<file path="config.mk">
export PLATFORM = ihp-sg13g2
export DESIGN_NAME = flit_uart_rx
export DESIGN_NICKNAME = d
export VERILOG_FILES = /design/src/rtl/flit_uart_rx.sv
export SDC_FILE = /design/constraint.sdc
export NUM_CORES = 1
export LEC_CHECK = 0
export BUFFER_PORTS_ARGS = -buffer_cell sg13g2_buf_2
export CAP_MARGIN = 20
export CORE_MARGIN = 20
export CORE_UTILIZATION = 45
export CTS_BUF_LIST = sg13g2_buf_4
export DETAILED_ROUTE_END_ITERATION = 8
export GPL_TIMING_DRIVEN = 0
export MAX_ROUTING_LAYER = Metal4
export PLACE_DENSITY = 0.73
export SYNTH_ARGS = -nofsm -noshare
export SYNTH_HDL_FRONTEND = slang
export SYNTH_SLANG_ARGS = --single-unit
</file>
<file path="constraint.sdc">
create_clock -name clk -period 4 [get_ports clk]
set_clock_uncertainty 0.15 [all_clocks]
set_input_delay 0.2 -clock clk [delete_from_list [all_inputs] [get_ports clk]]
set_output_delay 0.2 -clock clk [all_outputs]
set_load 0.01 [all_outputs]
</file>
<file path="src/rtl/flit_uart_rx.sv">
// rtl/flit_uart_rx.sv - UART receiver assembling 16-byte checksummed flits
//
// Purpose: samples the inter-node serial link, assembles FLIT_BYTES bytes
// (byte 0 first, ending up in bits [127:120]) into a 128-bit flit, checks
// the trailing 16-bit checksum and presents good flits on a valid/ready port.
//
// Ports:
//   clk            system clock
//   rst_n          asynchronous active-low reset
//   rxd_i          UART serial input, idle high, asynchronous to clk
//   flit_o         received flit, byte 0 = bits [127:120]
//   flit_valid_o   flit_o holds an accepted flit
//   flit_ready_i   consumer takes the flit when valid & ready
//   err_framing_o  pulse: stop bit sampled low
//   err_checksum_o pulse: checksum mismatch, flit dropped
//   err_overflow_o pulse: good flit arrived while output still occupied
//   err_timeout_o  pulse: partial flit abandoned after inter-byte gap
//   busy_o         bit FSM not idle or partial flit in progress
module flit_uart_rx #(
    parameter int CLK_DIV      = 868,
    parameter int FLIT_BYTES   = 16,
    parameter int TIMEOUT_BITS = 32
) (
    input  logic         clk,
    input  logic         rst_n,
    input  logic         rxd_i,
    output logic [127:0] flit_o,
    output logic         flit_valid_o,
    input  logic         flit_ready_i,
    output logic         err_framing_o,
    output logic         err_checksum_o,
    output logic         err_overflow_o,
    output logic         err_timeout_o,
    output logic         busy_o
);

    localparam int CNT_W     = $clog2(CLK_DIV) + 1;
    localparam int BCNT_W    = $clog2(FLIT_BYTES) + 1;
    localparam int TMO_LIMIT = TIMEOUT_BITS * CLK_DIV;
    localparam int TMO_W     = $clog2(TMO_LIMIT + 1);

    localparam logic [CNT_W-1:0]  HALF_LAST = CNT_W'(CLK_DIV / 2 - 1);
    localparam logic [CNT_W-1:0]  FULL_LAST = CNT_W'(CLK_DIV - 1);
    localparam logic [BCNT_W-1:0] BYTE_LAST = BCNT_W'(FLIT_BYTES - 1);
    localparam logic [TMO_W-1:0]  TMO_LAST  = TMO_W'(TMO_LIMIT - 1);

    typedef enum logic [1:0] {
        S_IDLE  = 2'd0,
        S_START = 2'd1,
        S_DATA  = 2'd2,
        S_STOP  = 2'd3
    } state_t;

    state_t state_q, state_d;

    // Line synchronizer; rx_prev_q gives the edge detector its history.
    logic rx_meta_q, rx_sync_q, rx_prev_q;
    logic fall;

    logic [CNT_W-1:0]  cnt_q, cnt_d;
    logic [2:0]        bit_idx_q, bit_idx_d;
    logic [7:0]        byte_sh_q, byte_sh_d;
    logic              byte_done;
    logic              frame_err;

    logic [BCNT_W-1:0] byte_cnt_q;
    logic [127:0]      flit_sh_q;
    logic              eval_q;

    logic [TMO_W-1:0]  tmo_q;
    logic              tmo_counting;
    logic              tmo_hit;

    logic [15:0]       csum;
    logic              csum_ok;
    logic              handshake;

    logic [127:0]      flit_q;
    logic              flit_valid_q;
    logic              err_framing_q;
    logic              err_checksum_q;
    logic              err_overflow_q;
    logic              err_timeout_q;

    // ------------------------------------------------------------------
    // Synchronizer
    // ------------------------------------------------------------------
    always_ff @(posedge clk or negedge rst_n) begin
        if (!rst_n) begin
            rx_meta_q <= 1'b1;
            rx_sync_q <= 1'b1;
            rx_prev_q <= 1'b1;
        end else begin
            rx_meta_q <= rxd_i;
            rx_sync_q <= rx_meta_q;
            rx_prev_q <= rx_sync_q;
        end
    end

    // A line held low after a framing error produces no edge until it
    // has gone high again.
    assign fall = rx_prev_q & ~rx_sync_q;

    // ------------------------------------------------------------------
    // Bit FSM: state register
    // ------------------------------------------------------------------
    always_ff @(posedge clk or negedge rst_n) begin
        if (!rst_n) begin
            state_q <= S_IDLE;
        end else begin
            state_q <= state_d;
        end
    end

    // Bit FSM: next state
    always_comb begin
        state_d = state_q;
        case (state_q)
            S_IDLE: begin
                if (fall) begin
                    state_d = S_START;
                end
            end
            S_START: begin
                if (cnt_q == HALF_LAST) begin
                    state_d = rx_sync_q ? S_IDLE : S_DATA;
                end
            end
            S_DATA: begin
                if (cnt_q == FULL_LAST && bit_idx_q == 3'd7) begin
                    state_d = S_STOP;
                end
            end
            S_STOP: begin
                if (cnt_q == FULL_LAST) begin
                    state_d = S_IDLE;
                end
            end
            default: state_d = S_IDLE;
        endcase
    end

    // Bit FSM: outputs (bit timer, data shifter, byte/framing strobes)
    always_comb begin
        cnt_d     = cnt_q;
        bit_idx_d = bit_idx_q;
        byte_sh_d = byte_sh_q;
        byte_done = 1'b0;
        frame_err = 1'b0;
        case (state_q)
            S_IDLE: begin
                cnt_d     = '0;
                bit_idx_d = '0;
            end
            S_START: begin
                cnt_d = (cnt_q == HALF_LAST) ? '0 : cnt_q + CNT_W'(1);
            end
            S_DATA: begin
                if (cnt_q == FULL_LAST) begin
                    cnt_d     = '0;
                    byte_sh_d = {rx_sync_q, byte_sh_q[7:1]};
                    bit_idx_d = bit_idx_q + 3'd1;
                end else begin
                    cnt_d = cnt_q + CNT_W'(1);
                end
            end
            S_STOP: begin
                if (cnt_q == FULL_LAST) begin
                    cnt_d     = '0;
                    byte_done = rx_sync_q;
                    frame_err = ~rx_sync_q;
                end else begin
                    cnt_d = cnt_q + CNT_W'(1);
                end
            end
            default: begin
                cnt_d     = '0;
                bit_idx_d = '0;
            end
        endcase
    end

    always_ff @(posedge clk or negedge rst_n) begin
        if (!rst_n) begin
            cnt_q     <= '0;
            bit_idx_q <= '0;
            byte_sh_q <= '0;
        end else begin
            cnt_q     <= cnt_d;
            bit_idx_q <= bit_idx_d;
            byte_sh_q <= byte_sh_d;
        end
    end

    // ------------------------------------------------------------------
    // Inter-byte timeout: only runs while a partial flit sits idle
    // ------------------------------------------------------------------
    assign tmo_counting = (state_q == S_IDLE) && (byte_cnt_q != '0) && !fall;
    assign tmo_hit      = tmo_counting && (tmo_q == TMO_LAST);

    always_ff @(posedge clk or negedge rst_n) begin
        if (!rst_n) begin
            tmo_q <= '0;
        end else if (tmo_counting && !tmo_hit) begin
            tmo_q <= tmo_q + TMO_W'(1);
        end else begin
            tmo_q <= '0;
        end
    end

    // ------------------------------------------------------------------
    // Byte assembly; independent of the output register so reception
    // keeps going while the consumer stalls.
    // ------------------------------------------------------------------
    always_ff @(posedge clk or negedge rst_n) begin
        if (!rst_n) begin
            byte_cnt_q <= '0;
            flit_sh_q  <= '0;
            eval_q     <= 1'b0;
        end else begin
            eval_q <= 1'b0;
            if (frame_err || tmo_hit) begin
                byte_cnt_q <= '0;
                flit_sh_q  <= '0;
            end else if (byte_done) begin
                flit_sh_q <= {flit_sh_q[119:0], byte_sh_q};
                if (byte_cnt_q == BYTE_LAST) begin
                    byte_cnt_q <= '0;
                    eval_q     <= 1'b1;
                end else begin
                    byte_cnt_q <= byte_cnt_q + BCNT_W'(1);
                end
            end
        end
    end

    // ------------------------------------------------------------------
    // Checksum: 16-bit sum of the seven leading words, carries dropped
    // ------------------------------------------------------------------
    always_comb begin
        csum = '0;
        for (int i = 1; i < 8; i++) begin
            csum = csum + flit_sh_q[i*16 +: 16];
        end
    end

    assign csum_ok   = (csum == flit_sh_q[15:0]);
    assign handshake = flit_valid_q & flit_ready_i;

    // ------------------------------------------------------------------
    // Output register, handshake and error pulses
    // ------------------------------------------------------------------
    always_ff @(posedge clk or negedge rst_n) begin
        if (!rst_n) begin
            flit_q         <= '0;
            flit_valid_q   <= 1'b0;
            err_framing_q  <= 1'b0;
            err_checksum_q <= 1'b0;
            err_overflow_q <= 1'b0;
            err_timeout_q  <= 1'b0;
        end else begin
            err_framing_q  <= frame_err;
            err_timeout_q  <= tmo_hit;
            err_checksum_q <= eval_q && !csum_ok;
            err_overflow_q <= eval_q && csum_ok && flit_valid_q && !handshake;

            // A slot freed by this cycle's handshake can take the new flit.
            if (eval_q && csum_ok && (!flit_valid_q || handshake)) begin
                flit_q       <= flit_sh_q;
                flit_valid_q <= 1'b1;
            end else if (handshake) begin
                flit_valid_q <= 1'b0;
            end
        end
    end

    assign flit_o         = flit_q;
    assign flit_valid_o   = flit_valid_q;
    assign err_framing_o  = err_framing_q;
    assign err_checksum_o = err_checksum_q;
    assign err_overflow_o = err_overflow_q;
    assign err_timeout_o  = err_timeout_q;
    assign busy_o         = (state_q != S_IDLE) || (byte_cnt_q != '0);

endmodule

</file>
==> results of run 1 <==
flip-flops by register name, indices dropped and copies added, names as in the netlist:
register        cells
bit_idx_q           3
flit_valid_o        1
rx_prev_q           1
err_checksum_o      1
rx_sync_q           1
tmo_q              15
flit_sh_q         128
byte_sh_q           8
byte_cnt_q          5
err_overflow_o      1
err_framing_o       1
eval_q              1
rx_meta_q           1
err_timeout_o       1
state_q             2
cnt_q              11
flit_o            128
synthesized netlist by cell type (31+ instances only):
cell      number
o21ai_1       84
nand3_1       37
xor2_1        42
mux2_1       144
nor3_1        31
nand4_1       39
dfrbpq_1     309
xnor2_1      159
nor2_1        77
buf_1        175
nand2_1      359
buf_2         38
a21oi_1      173
report_power, final:
group / switching, W / internal [W]
Combinational: 0.000102 / 0.0000373
Clock: 0.000752 / 0.000630
Sequential: 0.00000321 / 0.00418
Total: 0.000858 / 0.00485
worst reg2reg max path, delay by kind of cell (launching register included):
kind	cells	stage delay, ns
muxes	2	0.33
xor gates and xnor gates	8	1.08
and+or+nand+nor	6	0.94
buffers and inverters	9	1.02
DFF	1	0.18
cell type report:
type,instances,share of cell area (%)
flip-flops and latches,309,43.12
multi-input cells,1322,40.18
repair buffers,304,7.268
plain buffers,218,5.666
clock buffers,65,2.686
clock inverters,35,0.6250
inverters,29,0.4494
repair_timing:
item                                    in CTS  in global routing
gates resized for setup                      4                 31
setup buffers                                8                 36
hold buffers                                 2                  0
endpoints found under the setup margin      84                 96
pin swaps                                    6                 33
endpoints found under the hold margin        3                  0
routing by layer:
| layer | part of all wire [%] | track usage, % | wire, microns | vias to the layer above |
|---|---|---|---|---|
| Metal5 | 0 | - | 0 | - |
| Metal4 | 4.6 | 0.7928 | 3092 | 0 |
| Metal3 | 46 | 15.12 | 30720 | 408 |
| Metal2 | 50 | 21.73 | 33350 | 6591 |
| Metal1 | - | - | - | 7248 |
metrics by stage:
step                cells  setup TNS, ns  utilization [%]  total power, W  cell area (sq um)
floorplan            1899              0                -        0.004309              31510
global placement     2036         -56.64            47.57        0.004405              32750
detailed placement   2157         -10.30            48.84        0.004385              33630
CTS                  2266              0            50.68        0.005711              34900
global route         2282        -0.3598            51.01        0.005845              35130
finish               2282              0            51.01        0.005712              35130
worst max-delay path by stage:
stage	from	to	slack (ns)
6_report	flit_sh_q[87]	flit_o[116]	0.17
5_1_grt	flit_sh_q[86]	flit_o[116]	-0.03
4_1_cts	flit_sh_q[44]	flit_o[116]	0.007
3_5_place_dp	flit_sh_q[28]	flit_o[118]	-0.30
3_3_place_gp	rst_n	flit_o[90]	-0.32
2_1_floorplan	flit_sh_q[41]	flit_o[100]	0.88
kinds of logic (layout without fill, tap and decap cells):
family | Yosys count | in the layout | synth area share, %
compound gates | 314 | 314 | 9.631
xor+xnor | 201 | 201 | 9.259
mux | 144 | 144 | 8.292
flops | 309 | 309 | 48.04
simple gates | 663 | 663 | 17.49
buf+inv | 268 | 651 | 7.284
==> results.toml, run 1 <==
[synthesis]
synth_cells = 1899
synthTopCellsByArea = "dfrbpq_1, mux2_1, nand2_1"
postSynthAreaPerCell_sq_um = 16.59
synth_flop_cell = "dfrbpq_1"
yosys_warnings = 1
yosys.area.top_type = "dfrbpq_1"
synth.distinct_cells = 33
seq_area_frac_synth_pct = 48.04
yosys.area.top_type_share_pct = 48.04
syn_nets = 1903
synth_area_sq_um = 31510
ys_ff_latch = 309

[setup_path]
cp_slowest_stage_delay_ns = 0.22
path_max_fanout = 8
cp.required_ns = 4.15
path_buf_inv = 9
r2r-start = "flit_sh_q[87]"
critPathKind = "flop to flop"
start_kind = "flop"
critPathSlowestCell = "or4_1"
reg2reg_to = "flit_o[116]"
path_common_cell = "xnor2_1"
path_depth = 25
r2r_slack_ns = 0.17
cp.arrival_ns = 3.98
r2r_cells = 25
cp_top_family = "XOR/XNOR gates"
endpoint_kind = "flop"

[grt]
antenna_found_initial = 0
grt_pass1_vias = 14220
grt_pass1_wl_microns = 101400
grt-ovfl-total = 0
grt_max_degree = 9
grt_use_total_pct = 12.76

[job]
drv_cap = 0

[finish]
area_delta_synth_final_pct = 11.48
layout_common_cells = "nand2_1, dfrbpq_1, buf_1, buf_2, a21oi_1"
fillCellCount = 3886
seqCellArea_sq_um = 15150
nNetsFinal = 2250
multi_input_comb_area_sq_um = 14110
final_common_cell = "nand2_1"
drive_above_1_share_pct = 14.11
diodes = 0

[placement]
place_congestion = 0.6346
dp_hpwl_microns = 53290
port_buffers = 137
pre_cts_ws_ns = -0.2957

[power_and_ir_drop]
p_leak_nw = 2291
p_per_area_nw_per_um2 = 162.6
ir_drop_mv = 5.357

[timing]
drv_fanout = 0
tightest_slew_ns = 0.3151
drv_slew = 0
clock.fmax_mhz = 260.8
holdWs_ns = 0.04936
setup_viol_count_final = 0
hold_viol = 0
timing.slew.headroom_pct = 87.43
setup_slack_ns = 0.1660
fin_crit_sh_pct = 95.85
period_minus_slack_ns = 3.834

[hold_path]
hold_depth = 0
min_from = "rx_meta_q"
hold_class = "flop to flop"
min_to = "rx_sync_q"

[clock_network]
cts_max_path_buffers = 3
cts_tree = "done"
root_buffer = "buf_4"
clock-sinks = 309
cts_max_level = 3
cts_made_buffers = 62
clk-insertion-delay-late_ns = 0.43
clk_pin_slew_ns = 0.05

[die]
num_rows = 69
die_w_microns = 304.6
taps = 0
start_util_pct = 45.76
coreArea_sq_um = 68860
die_area_sq_um = 92790
ioPinCount = 138
fp.dieH_microns = 304.6

[route]
drc_errors = 0
wl_microns = 67160
via_per_inst = 6.243
wire_per_inst_microns = 29.43
final_antenna_net_count = 0
firstDrtPassIters = 5
num_vias = 14250
drt_iter0_drc = 761

[status]
status = "finished, final reports clean"
Power figures use the tool's default switching activity.
==> inputs of run 2 (changes only) <==
--- a/config.mk
+++ b/config.mk
@@ -8,12 +8,13 @@
 export BUFFER_PORTS_ARGS = -buffer_cell sg13g2_buf_2
 export CAP_MARGIN = 20
 export CORE_MARGIN = 20
-export CORE_UTILIZATION = 45
+export CORE_UTILIZATION = 40
 export CTS_BUF_LIST = sg13g2_buf_4
+export CTS_CLUSTER_DIAMETER = 200
 export DETAILED_ROUTE_END_ITERATION = 8
 export GPL_TIMING_DRIVEN = 0
 export MAX_ROUTING_LAYER = Metal4
-export PLACE_DENSITY = 0.73
+export PLACE_DENSITY = 0.67
 export SYNTH_ARGS = -nofsm -noshare
 export SYNTH_HDL_FRONTEND = slang
 export SYNTH_SLANG_ARGS = --single-unit
==> results.toml, run 2 (synthesis gave the netlist of run 1 again) <==
[placement]
place_inst = 2156
place_congestion = 0.6416
pre_cts_ws_ns = -0.2488
port_buffers = 137
dp_hpwl_microns = 54060

[setup_path]
cp.required_ns = 4.14
cp_slowest_stage_delay_ns = 0.22
start_kind = "flop"
cp_top_family = "buffers and inverters"
critPathKind = "flop to flop"
cp.arrival_ns = 3.93
path_common_cell = "buf_1"
path_buf_inv = 10
endpoint_kind = "flop"
critPathSlowestCell = "or4_1"
path_max_fanout = 8

[finish]
layout.cells.non_filler = 2257
nNetsFinal = 2261
diodes = 0
area_delta_synth_final_pct = 10.84
multi_input_comb_area_sq_um = 14140
final_common_cell = "nand2_1"
fillCellCount = 4621
seqCellArea_sq_um = 15160
drive_above_1_share_pct = 13.74
layout_common_cells = "nand2_1, buf_1, dfrbpq_1, buf_2, a21oi_1"

[route]
firstDrtPassIters = 5
num_vias = 14260
metal4WireLength_microns = 2734
wl_microns = 68900
wire_per_inst_microns = 30.53
drc_errors = 0
wl_metal3_microns = 32190
drt_iter0_drc = 724
wl_metal2_microns = 33980
via_per_inst = 6.319
final_antenna_net_count = 0

[timing]
timing.slew.headroom_pct = 85.82
drv_fanout = 0
tightest_slew_ns = 0.3556
hold_viol = 0
fin_crit_sh_pct = 94.75
drv_slew = 0
setup_viol_count_final = 0
clock.fmax_mhz = 263.8
period_minus_slack_ns = 3.790
setup_slack_ns = 0.2098

[clock_network]
clk_pin_slew_ns = 0.07
clock-sinks = 309
cts_max_level = 3
root_buffer = "buf_4"
cts_made_buffers = 48
cts_max_path_buffers = 3
clk-insertion-delay-late_ns = 0.43
cts_tree = "done"

[die]
coreArea_sq_um = 77350
num_rows = 73
die_w_microns = 320.7
ioPinCount = 138
die_area_sq_um = 102800
taps = 0
start_util_pct = 40.74
fp.dieH_microns = 320.7

[grt]
grt_pass1_vias = 14090
grt-ovfl-total = 0
grt_max_degree = 9
grt_pass1_wl_microns = 103000
antenna_found_initial = 0
grt_use_total_pct = 11.88

[power_and_ir_drop]
ir_drop_mv = 3.501
p_per_area_nw_per_um2 = 156.6
p_leak_nw = 2816

[status]
status = "finished, final reports clean"

[hold_path]
hold_class = "flop to flop"

[job]
drv_cap = 0
run 2: per-layer routing:
layer   vias to the layer above  share of wire, %  GRT usage, %
Metal2                     6622                49         20.44
Metal5                        -                 0             -
Metal3                      400                47         14.31
Metal1                     7241                 -             -
Metal4                        0               4.0        0.2166
run 2: final timing paths:
| check | from | end | slack [ns] | depth (start not counted) |
|---|---|---|---|---|
| max in group asynchronous | rst_n | flit_o[127] | 2.27 | 7 |
| min in group asynchronous | rst_n | flit_sh_q[5] | 0.37 | 3 |
| hold reg to reg | rx_meta_q | rx_sync_q | 0.05 | 0 |
| setup / recovery | flit_sh_q[43] | flit_o[100] | 0.21 | 25 |
| setup reg to reg | flit_sh_q[43] | flit_o[100] | 0.21 | 25 |
| hold / removal | rx_meta_q | rx_sync_q | 0.05 | 0 |
run 2: repair_timing:
action,in CTS,in global routing
resized for setup,5,52
hold endpoints to repair,3,1
pin swaps,5,44
hold buffers,2,1
setup buffers,8,61
setup endpoints to repair,84,101
run 2: where the power goes:
group | switching [W] | internal, W | total, W
clock network | 0.000692 | 0.000456 | 0.00115
registers | 0.00000313 | 0.00418 | 0.00418
logic | 0.000102 | 0.0000376 | 0.000140
total | 0.000797 | 0.00467 | 0.00547
run 2: layout make-up:
class                   count  share of cell area [%]
clock buffers              49                   2.036
inverters                  29                  0.4519
clock inverters             1                 0.03117
flip-flops and latches    309                   43.41
multi-input cells        1322                   40.47
repair buffers            329                   7.813
plain buffers             218                   5.782
run 2: worst reg2reg max path, stage delays in order, from the launching register on:
cell and delay [ns]:
dfrbpq_1 0.19, buf_2 0.12, a21oi_1 0.08, nor2_1 0.09, buf_2 0.12, buf_4 0.12, xnor2_1 0.11, xnor2_1 0.18
xor2_1 0.20, buf_1 0.12, buf_1 0.08, xor2_1 0.13, xnor2_1 0.17, nor2_2 0.09, nor2_1 0.10, and4_1 0.16
buf_1 0.12, mux2_1 0.12, and4_1 0.15, nand4_1 0.15, or4_1 0.22, buf_4 0.10, buf_8 0.13, buf_8 0.10
buf_1 0.18, mux2_1 0.18
run 2: per-stage QoR:
| stage | utilization [%] | cell area, sq um | power, W | hold WS, ns | setup TNS [ns] |
|---|---|---|---|---|---|
| floorplan | - | 31510 | 0.004309 | 0.03358 | 0 |
| global placement | 42.34 | 32750 | 0.004407 | 0.03536 | -67.56 |
| detailed placement | 43.47 | 33620 | 0.004385 | 0.03449 | -5.363 |
| CTS | 44.52 | 34440 | 0.005475 | 0.006023 | 0 |
| global route | 45.15 | 34930 | 0.005593 | 0.05877 | -0.4113 |
| finish | 45.15 | 34930 | 0.005469 | 0.04807 | 0 |
